File: src/rtl/hazard_ctrl.sv
// hazard_ctrl: pipeline hazard and data-memory wait controller for the
// five-stage core.
//   clk_i, rst_i            : clock (rising edge), async active-high reset
//   Rs*/Rd*/RegWrite*       : register indices and writeback enables per stage
//   ResultSrcE_i            : 2'b01 marks a load in execute
//   PCSrcE_i                : taken branch/jump resolved in execute
//   MemAccessM_i, MemAck_i  : M-stage memory access and memory completion pulse
//   MemReqValid_o           : one-cycle request to data memory
//   En*_o, Flush*_o         : pipeline register enables / bubble inserts
//   ForwardAE_o/BE_o        : execute operand mux selects (00 RF, 01 W, 10 M)
//   MemError_o              : sticky memory timeout flag
//   StallCycles_o, FlushCount_o : wrapping performance counters
module hazard_ctrl #(
  parameter int unsigned REGISTER_ADDR_SIZE = 5,
  parameter int unsigned TIMEOUT            = 16,
  parameter int unsigned CNT_WIDTH          = 32
) (
  input  logic                          clk_i,
  input  logic                          rst_i,
  input  logic [REGISTER_ADDR_SIZE-1:0] Rs1D_i,
  input  logic [REGISTER_ADDR_SIZE-1:0] Rs2D_i,
  input  logic [REGISTER_ADDR_SIZE-1:0] Rs1E_i,
  input  logic [REGISTER_ADDR_SIZE-1:0] Rs2E_i,
  input  logic [REGISTER_ADDR_SIZE-1:0] RdE_i,
  input  logic [REGISTER_ADDR_SIZE-1:0] RdM_i,
  input  logic [REGISTER_ADDR_SIZE-1:0] RdW_i,
  input  logic                          RegWriteM_i,
  input  logic                          RegWriteW_i,
  input  logic [1:0]                    ResultSrcE_i,
  input  logic                          PCSrcE_i,
  input  logic                          MemAccessM_i,
  input  logic                          MemAck_i,
  output logic                          MemReqValid_o,
  output logic                          EnF_o,
  output logic                          EnD_o,
  output logic                          EnE_o,
  output logic                          EnM_o,
  output logic                          FlushD_o,
  output logic                          FlushE_o,
  output logic                          FlushW_o,
  output logic [1:0]                    ForwardAE_o,
  output logic [1:0]                    ForwardBE_o,
  output logic                          MemError_o,
  output logic [CNT_WIDTH-1:0]          StallCycles_o,
  output logic [CNT_WIDTH-1:0]          FlushCount_o
);

  localparam int unsigned WCNT_W = $clog2(TIMEOUT + 1);

  typedef enum logic {
    ST_IDLE,
    ST_WAIT
  } state_t;

  state_t            state_q, state_d;
  logic [WCNT_W-1:0] wait_cnt_q, wait_cnt_d;
  logic              mem_err_d;
  logic              mem_stall;
  logic              lw_stall;
  logic              branch_taken;

  // Forwarding select for one execute operand; M beats W, x0 never forwards.
  function automatic logic [1:0] fwd_sel(input logic [REGISTER_ADDR_SIZE-1:0] rs);
    logic [1:0] sel;
    sel = 2'b00;
    if (RegWriteM_i && (RdM_i != '0) && (RdM_i == rs))
      sel = 2'b10;
    else if (RegWriteW_i && (RdW_i != '0) && (RdW_i == rs))
      sel = 2'b01;
    return sel;
  endfunction

  always_comb begin
    ForwardAE_o = fwd_sel(Rs1E_i);
    ForwardBE_o = fwd_sel(Rs2E_i);
  end

  // State register, wait counter and sticky error flag.
  always_ff @(posedge clk_i or posedge rst_i) begin
    if (rst_i) begin
      state_q    <= ST_IDLE;
      wait_cnt_q <= '0;
      MemError_o <= 1'b0;
    end else begin
      state_q    <= state_d;
      wait_cnt_q <= wait_cnt_d;
      MemError_o <= mem_err_d;
    end
  end

  // Memory request/ack sequencing. The request cycle plus TIMEOUT waiting
  // cycles are stalled; the cycle after that releases without an ack.
  always_comb begin
    state_d       = state_q;
    wait_cnt_d    = wait_cnt_q;
    mem_err_d     = MemError_o;
    mem_stall     = 1'b0;
    MemReqValid_o = 1'b0;
    if (!rst_i) begin
      unique case (state_q)
        ST_IDLE: begin
          if (MemAccessM_i) begin
            MemReqValid_o = 1'b1;
            mem_stall     = 1'b1;
            wait_cnt_d    = '0;
            state_d       = ST_WAIT;
          end
        end
        ST_WAIT: begin
          if (MemAck_i) begin
            state_d = ST_IDLE;
          end else if (wait_cnt_q == WCNT_W'(TIMEOUT)) begin
            state_d   = ST_IDLE;
            mem_err_d = 1'b1;
          end else begin
            mem_stall  = 1'b1;
            wait_cnt_d = wait_cnt_q + WCNT_W'(1);
          end
        end
        default: state_d = ST_IDLE;
      endcase
    end
  end

  // Pipeline enables/flushes: memory stall > taken branch > load-use.
  always_comb begin
    EnF_o        = 1'b1;
    EnD_o        = 1'b1;
    EnE_o        = 1'b1;
    EnM_o        = 1'b1;
    FlushD_o     = 1'b0;
    FlushE_o     = 1'b0;
    FlushW_o     = 1'b0;
    branch_taken = 1'b0;
    lw_stall     = (ResultSrcE_i == 2'b01) && (RdE_i != '0) &&
                   ((RdE_i == Rs1D_i) || (RdE_i == Rs2D_i));
    if (mem_stall) begin
      EnF_o    = 1'b0;
      EnD_o    = 1'b0;
      EnE_o    = 1'b0;
      EnM_o    = 1'b0;
      FlushW_o = 1'b1;
    end else if (PCSrcE_i) begin
      FlushD_o     = 1'b1;
      FlushE_o     = 1'b1;
      branch_taken = 1'b1;
    end else if (lw_stall) begin
      EnF_o    = 1'b0;
      EnD_o    = 1'b0;
      FlushE_o = 1'b1;
    end
  end

  // Wrapping performance counters.
  always_ff @(posedge clk_i or posedge rst_i) begin
    if (rst_i) begin
      StallCycles_o <= '0;
      FlushCount_o  <= '0;
    end else begin
      if (!EnF_o)
        StallCycles_o <= StallCycles_o + CNT_WIDTH'(1);
      if (branch_taken)
        FlushCount_o <= FlushCount_o + CNT_WIDTH'(1);
    end
  end

endmodule

File: config.mk
export PLATFORM = asap7
export DESIGN_NAME = hazard_ctrl
export DESIGN_NICKNAME = d
export VERILOG_FILES = /design/src/rtl/hazard_ctrl.sv
export SDC_FILE = /design/constraint.sdc
export NUM_CORES = 1
export LEC_CHECK = 0
export BUFFER_PORTS_ARGS = -buffer_cell BUFx2_ASAP7_75t_R
export CAP_MARGIN = 20
export CORE_MARGIN = 3
export CORE_UTILIZATION = 30
export CORNER = TC
export DETAILED_ROUTE_END_ITERATION = 6
export PLACE_DENSITY_LB_ADDON = 0.08
export RECOVER_POWER = 50
export SYNTH_ARGS = -nofsm -noshare
export SYNTH_HDL_FRONTEND = slang
export SYNTH_SLANG_ARGS = --single-unit
export TNS_END_PERCENT = 50
File: constraint.sdc
# times in ps, capacitances in fF
create_clock -name clk_i -period 485 [get_ports clk_i]
set_input_delay 24.25 -clock clk_i [delete_from_list [all_inputs] [get_ports clk_i]]
set_output_delay 24.25 -clock clk_i [all_outputs]
set_load 10 [all_outputs]
### After elaboration in Yosys (flattened, before gate mapping)

Index checks and enable logic that the tools add are counted.

| word-level totals | value |
|---|---|
| word-level logic and storage cells | 61 |
| output and inout port bits | 77 |
| bits in registers | 71 |
| bits of input ports | 44 |

| operators by class | value |
|---|---|
| mux-type cells | 25 |
| eq/ne operators | 11 |
| reductions and logical operators | 14 |
| add/subtract/negate cells | 3 |
| bitwise operators | 3 |

Operators by type and width:

| kind | count |
|---|---|
| adder 32 x 1 -> 32 bit, second input constant | 2 |
| == test 5 bit | 6 |
| two-way mux 1 bit | 18 |
| two-way mux 5 bit | 3 |
| nonzero test 5 bit | 3 |
| case mux 5 bit (2 select lines) | 1 |
| logical AND 1 bit | 8 |
| AND reduction 4 bit | 2 |
| != test 2 bit, second input constant | 3 |
| adder 5 x 1 -> 5 bit, second input constant | 1 |
| == test 5 bit, second input constant | 1 |
| two-way mux 2 bit | 2 |
| NOT 1 bit | 3 |
| == test 2 x 1 -> 1 bit, second input constant | 1 |
| case mux 1 bit (2 select lines) | 1 |
| logical OR 1 bit | 1 |

### Logic depth before layout (Yosys ltp)

Gate-level depths: netlist (run 1).

| depth | value |
|---|---|
| depth after elaboration | 6 |
| gate-level depth with buffers | 12 |
| mapped depth without buffers | 7 |

### Least setup slack after synthesis (run 1)

Ideal clock, no wire load.

| path | value |
|---|---|
| path kind | input port to output port |
| from | in rst_i |
| to | out EnF_o |
| path buffers | 6 |
| stages | 11 |
| setup slack | -5.8 ps |
| data required time | 460.8 ps |
| data arrival time | 466.5 ps |
| cells stage by stage | INVx2 -> AND3x1 -> BUFx3 -> OR2x2 -> BUFx4f -> INVx4 -> OA21x2 -> BUFx2 -> BUFx3 -> BUFx4f -> BUFx2 |

| on the way | value |
|---|---|
| longest elaborated chain between the ends | 2 |

Ends and longest elaborated chain:

| what | line | RTL |
|---|---|---|
| from (decl) | 19 | `input logic rst_i,` |
| two-way mux 1 bit | 99 | `if (!rst_i) begin` |
| two-way mux 1 bit | n/a |  |
| to (decl) | 34 | `output logic EnF_o,` |

Every way passes these cells.

### Final worst setup path (run 1)

| path | value |
|---|---|
| from | reg wait_cnt_q[1] |
| to | out EnD_o |

| on the way | value |
|---|---|
| longest elaborated chain between the ends | 6 |

Ends and longest elaborated chain:

| what | line | RTL |
|---|---|---|
| from (decl) | 56 | `logic [WCNT_W-1:0] wait_cnt_q, wait_cnt_d;` |
| from (signal assigned) | 86 | `wait_cnt_q <= wait_cnt_d;` |
| == test 5 bit | 112 | `end else if (wait_cnt_q == WCNT_W'(TIMEOUT)) begin` |
| two-way mux 1 bit | 112 |  |
| two-way mux 1 bit | 110 | `if (MemAck_i) begin` |
| case mux 1 bit (2 select lines) | 100 | `unique case (state_q)` |
| two-way mux 1 bit | 99 |  |
| two-way mux 1 bit | 137 | `if (mem_stall) begin` |
| to (decl) | 35 | `output logic EnD_o,` |

Every way passes these cells.

==> impl_results.md, run 1 <==
* WP data arrival at slightly above 400 ps
* Most frequent cell after synthesis: XNOR2x2
* Rel. slew slack at 40.9%
* Clock sink count at 71
* Largest family of logic cells by synthesized area: XOR/XNOR gates
* First-pass GRT wire length at 2190 µm
* Placed insts at 675
* Outcome: finished, final reports clean
* IR drop worst, VDD at 2250 µV
* Post-CTS sizing at 0
* Vias in the first global route at about 3900
* Post-route setup TNS at 0 ps
* Top post-synthesis cells by area: DFFASRHQNx1, XNOR2x2, OR3x1
* DP HPWL at 1190 µm
* Dpl ws at 100 ps
* #FFs+latches synth at 71
* P_leak at 50.4 nW
* Die Footprint at slightly above 400 µm²
* RSZ-0062 raised after global routing: false
* M2 wire length at 524 µm
* Share of the synthesized area in the top cell type at 45.2%
* Drt pass-1 iters at 2
* Main synth FF type: DFFASRHQNx1
* Post-Route WL at 1460 µm
* Post-Syn Area at 59.6 µm²
* Worst Setup End Kind: output port
* Critical Path RT at 461 ps
* Power Total at ~0.65 mW
* Post-synthesis sequential area ratio at 45.2%
* Crit-path max cell delay at 80 ps
* DR vias/cell at between 5 and 6
* DRT iter0 DRCs at 85
* Endpoints failing setup at 0
* FF-to-FF Start: FlushCount_o[4]$_DFFE_PP0P_
* YS warnings at 1
* GPL Wtd Cong at ~0.53
* Crit-path cells: AND4x1 -> AOI21x1 -> OR2x2 -> INVx4 -> OA21x2 -> BUFx2
* Per-cell routed wire length at between 2 and 2.5 µm
* Hold Path Origin: MemAck_i
* Area after DPL at around 73 µm²
* Largest net degree at the start of global routing at 73
* Final min period at between 400 and 500 ps
* Setup crit start: wait_cnt_q[1]$_DFFE_PP0P_
* Die Wd at 20.1 µm
* Layout Nets at 632
* Post-CTS setup buffer count at 0
* Compound-Gate Fraction of Synth Area at 4.48%
* Final Cycle Share at 89.5%
* Max Transition Viols Final at 0
* CP Launch Type: register
* Power Density at 8560 mW/mm²
* Synth cell count leaders: XNOR2x2, INVx1, DFFASRHQNx1, OR3x1, OR2x2
* Hold Path Class: input pin to register
* Syn Area/Cell at 0.152 µm²
* Hold Vio Cnt, Final at 0
* Num ports at approximately 120
* Clock latency at the later pin of the worst-skew pair at 63 ps
* Async SR Flop Fraction at between 90% and 100%
* CTS buffer count at 9
* Critical path class: register to output port
* Final setup margin at 51.1 ps
* Total number of vias at a little over 4000
* Die outline height at 20.1 µm
* Maximum clock rate at 2300 MHz
* Distinct cells, synth at 28
* Deepest clock path buffer count at 2
* Final instance area at 75.7 µm²
* M3 Wirelength at 611 µm
* Worst reg2reg path depth at 6
* Hold Path End: MemError_o$_DFFE_PP0P_
* MaxCap Viol Count at 0
* CORE AREA at 193 µm²
* Total GRT Usage at 4.33%
* Cell row count at 51
* Xor/xnor share of the synthesized area at 23.2%
* Fraction of the mapped netlist area in simple logic gates at 19.8%
* Adder-cell share of the synthesized area at 0%
* Synthesized instance count at 393
* Max FO, Critical Path at 37
* Dominant cell type by area after synthesis: DFFASRHQNx1
* Share of layout cells above drive strength 1 at 44.7%
* Post-route insts no fill at 695
* Clock Skews at between 4 and 5 ps
* Worst Hold Depth at 5
* Reg-to-Reg End: FlushCount_o[31]$_DFFE_PP0P_
* Master of the slowest instance on the critical path: OA21x2
* DRC errors left at 0
* Gr ovfl total at 0
* WL M4 at 201 µm
* Hold slack final at 25.6 ps
* R2r setup slk at 103 ps
* # H-tree levels at 3
* Syn-to-layout area delta at 27.1%
* Final core occ at about 39%
* Clk slew on worst S/H paths at 22 ps
* CTS tree: built
* Worst-Margin Slew at 189 ps
* ANT cells at 0
* Initial core utilization at 30.8%
* Post-DRT Antenna Nets at 0
* Clk root buf: BUFx4
* Port bufs at 120
==> worst max-delay path: cells and delay by family (launching register included) <==
| kind | cells | cell delay [ps] |
|---|---|---|
| buf+inv | 2 | 77 |
| simple gates | 2 | 84 |
| compound gates | 2 | 100 |
| flops | 1 | 78 |
==> cells in the final DEF, fill, tap and decap left out, types with 2 or more instances in the layout <==
cell type	synthesis	layout
AND5x1	4	4
OAI21x1	11	11
BUFx8	0	3
DFFASRHQNx1	71	71
BUFx10	0	2
OA21x2	9	9
AOI21x1	2	2
AND2x2	9	9
BUFx2	5	126
OR4x1	20	20
INVx1	72	73
NOR2x1	7	7
XNOR2x2	83	83
AND4x1	3	3
XNOR2x1	2	2
AND3x1	5	5
TIEHIx1	1	71
BUFx4	0	9
OR3x1	43	43
OR5x1	9	9
NAND2x1	4	4
OR2x2	21	21
==> area by class of cell <==
cell class              instances  area (µm²)
multi-input cells             236        28.3
flip-flops and latches         71        26.9
fillers                      1020         118
inverters                      74        3.28
clock inverters                 1      0.0729
clock buffers                  15        1.92
well taps                     102        2.97
tie cells                      71        3.11
repair buffers                125        9.11
==> how the worst max path moves through the flow <==
stage                     cells past startpoint  slack [ps]                            to
after floorplan                              11          36                         EnF_o
after global placement                        6         106  FlushCount_o[31]$_DFFE_PP0P_
after detailed placement                      6         100  FlushCount_o[31]$_DFFE_PP0P_
after CTS                                     6          45                         EnD_o
after global routing                          6          29                         EnD_o
final                                         6          51                         EnD_o
==> layer usage <==
layer	up-vias	share of wire (%)	global-route usage (%)
M1	1572	-	-
M2	2160	36	8.17
M3	217	42	7.46
M4	82	14	3.35
M5	0	8.5	2.63
M6	0	0	0
M7	-	0	0
==> repair_timing <==
| item | CTS | global route |
|---|---|---|
| hold buffers | 2 | 1 |
| hold endpoints to repair | 1 | 10 |
| setup endpoints to repair | 0 | 0 |
==> state kept, by name, indices dropped and copies added, names as in the netlist <==
signal         flops
state_q            1
MemError_o         1
wait_cnt_q         5
FlushCount_o      32
StallCycles_o     32
==> power by group <==
part / internal [mW] / switching [mW]
sequential: 0.185 / 0.0361
combinational: 0.0987 / 0.193
clock: 0.0738 / 0.0611
total: 0.357 / 0.290
==> kinds of logic (layout without fill, tap and decap cells) <==
| group | count (synthesis) | count (layout) |
|---|---|---|
| and+or+nand+nor | 126 | 126 |
| xor gates and xnor gates | 86 | 86 |
| buffers and inverters | 85 | 215 |
| DFF | 71 | 71 |
| AOI/OAI and AO/OA | 24 | 24 |
| other | 1 | 71 |
Power figures use the tool's default switching activity.
==> run 2: changes to the inputs <==
Clock period 485 ps to 430 ps, I/O delays scaled along.
==> impl_results.md, run 2 (synthesized netlist as in run 1, its figures left out) <==
* Max Transition Viols Final at 0 (unchanged)
* Port bufs at 120 (unchanged)
* Clk slew on worst S/H paths at 22 ps (about the same)
* Sw Pwr at 0.329 mW (+13%)
* Final Cycle Share at 89.8%
* Post-CTS sizing at 0 (unchanged)
* Worst-Margin Slew at 221 ps (+31.3 ps)
* CTS buffer count at 9 (unchanged)
* Die Wd at 20.1 µm (unchanged)
* DR vias/cell at 5.78 (-0.27%)
* Die Footprint at 404 µm² (unchanged)
* GPL Wtd Cong at 0.529 (-1.1%)
* CORE AREA at 193 µm² (unchanged)
* CP Launch Type: register
* RSZ-0062 raised after global routing: false
* Sw Ratio at 44.7% (-0.12 points)
* Post-DRT Antenna Nets at 0 (unchanged)
* Gr ovfl total at 0 (unchanged)
* Die outline height at 20.1 µm (unchanged)
* Largest net degree at the start of global routing at 48 (-34%)
* Total GRT Usage at 4.41% (+0.076 points)
* Initial core utilization at 30.8% (unchanged)
* Hold Path Origin: MemAck_i
* Syn-to-layout area delta at 28.2%
* FF-to-FF Start: FlushCount_o[4]$_DFFE_PP0P_
* CTS tree: built
* Vias in the first global route at 3968 (+2.9%)
* Num ports at 121 (unchanged)
* Internal Pwr Total at 0.408 mW (+14%)
* Power Density at 9650 mW/mm² (+13%)
* Drt pass-1 iters at 4 (+2)
* Post-route insts no fill at 701 (+0.86%)
* WP data arrival at 365 ps (-45 ps)
* DRT iter0 DRCs at 98 (+15%)
* Post-route setup TNS at 0 ps (unchanged)
* IR drop worst, VDD at 2220 µV (-1.2%)
* P_leak at 51.5 nW (+2.1%)
* Worst Setup End Kind: output port
* Most frequent cells in the layout: BUFx2, XNOR2x2, INVx1, DFFASRHQNx1, TIEHIx1
* Outcome: finished, final reports clean
* Hold Vio Cnt, Final at 0 (unchanged)
* Per-cell routed wire length at 2.10 µm (-0.25%)
* Sequential share of power at 33.6% (-0.5 points)
* Maximum clock rate at about 2600 MHz
* MaxCap Viol Count at 0 (unchanged)
* Post-Route WL at 1470 µm (+0.62%)
* Hold Path Class: input pin to register
* # H-tree levels at 3 (unchanged)
* Critical path class: register to output port
* Layout Nets at 639 (+1.1%)
* Clk root buf: BUFx4
* Clock latency at the later pin of the worst-skew pair at 64 ps (about the same)
* Clock sink count at 71 (unchanged)
* Clock Skews at 4.57 ps (+0.525 ps)
* Setup crit start: state_q$_DFFE_PP0N_
* Commonest non-fill, non-tap cell in the layout: BUFx2
* Placed insts at 678 (+0.44%)
* Endpoints failing setup at 0 (unchanged)
* Final min period at approximately 390 ps
* DRC errors left at 0 (unchanged)
* Cell row count at 51 (unchanged)
* Max FO, Critical Path at 18 (-51%)
* Total number of vias at 4055 (+0.60%)
* Combinational share of power at 45.8% (+0.8 points)
* DP HPWL at 1210 µm (+1.6%)
* Rel. slew slack at 31.1% (-9.8 points)
* Share of layout cells above drive strength 1 at 45.4% (+0.72 points)
* Top Registers: FlushCount_o x32, StallCycles_o x32, wait_cnt_q x5
* Critical Path RT at 409 ps (-52 ps)
* First-pass GRT wire length at 2220 µm (+1.6%)
* Deepest clock path buffer count at 2 (unchanged)
* ANT cells at 0 (unchanged)
* Clock power frac at 20.6% (-0.2 points)
run 2: changes by cell type in the layout (fill, tap and decap cells not counted):
| cell | previous run | this run |
|---|---|---|
| BUFx3 | 0 | 5 |
| BUFx10 | 2 | 3 |
| BUFx6f | 0 | 1 |
| INVx4 | 1 | 2 |
| INVx1 | 73 | 72 |
| BUFx8 | 3 | 2 |
run 2: power groups by stage:
| stage | sequential, mW | combinational (mW) | clock, mW |
|---|---|---|---|
| finish | 0.248 | 0.337 | 0.152 |
| global route | 0.251 | 0.353 | 0.162 |
| CTS | 0.250 | 0.337 | 0.156 |
| detailed placement | 0.254 | 0.336 | 0 |
| global placement | 0.254 | 0.335 | 0 |
| floorplan | 0.248 | 0.270 | 0 |
run 2: final timing paths:
kind                            depth (start not counted)                            end  slack (ps)
min in group asynchronous                               5            state_q$_DFFE_PP0N_          19
worst max register to register                          6   FlushCount_o[31]$_DFFE_PP0P_          63
worst min-delay path                                    4         MemError_o$_DFFE_PP0P_           4
worst max-delay path                                    7                          EnF_o          44
max in group asynchronous                               6  StallCycles_o[23]$_DFFE_PP0N_         266
worst min register to register                          1         MemError_o$_DFFE_PP0P_          56
run 2: critical path: stages (launching register included):
cell and delay [ps]:
DFFASRHQNx1 75, OR3x1 45, AOI21x1 27, OR2x2 37
INVx4 15, OA21x2 26, BUFx6f 29, BUFx2 40
run 2: cell type report:
type / count / area (µm²)
inverter: 74 / 3.32
timing repair buffer: 132 / 9.77
tap: 102 / 2.97
multi-input combinational: 236 / 28.3
clock inverter: 1 / 0.0729
clock buffer: 14 / 1.88
fill: 1000 / 117
sequential: 71 / 26.9
tie: 71 / 3.11
run 2: metrics by stage:
step	total power [mW]	utilization, %	setup slack, ps	instance area [µm²]	hold WS [ps]
detailed placement	0.590	38.2	64.1	73.8	40.3
floorplan	0.518	-	9.37	62.7	36.7
global placement	0.589	38.2	67.9	73.8	41.0
CTS	0.743	39.4	4.26	76.1	0.639
finish	0.737	39.5	44.0	76.3	4.36
global route	0.766	39.5	25.4	76.3	1.21
run 2: routing by layer:
| layer | wire [µm] | vias to the layer above | track usage, % | part of all wire (%) |
|---|---|---|---|---|
| M7 | 0 | - | 0 | 0 |
| M6 | 0 | 0 | 0 | 0 |
| M5 | 122 | 0 | 2.62 | 8.3 |
| M4 | 200 | 83 | 3.37 | 14 |
| M3 | 628 | 205 | 7.57 | 43 |
| M2 | 520 | 2183 | 8.43 | 35 |
| M1 | - | 1584 | - | - |
run 2: what timing repair did:
action,in CTS,in global routing
endpoints found under the setup margin,0,2
endpoints found under the hold margin,26,0
hold buffers,5,0
setup buffers,0,3
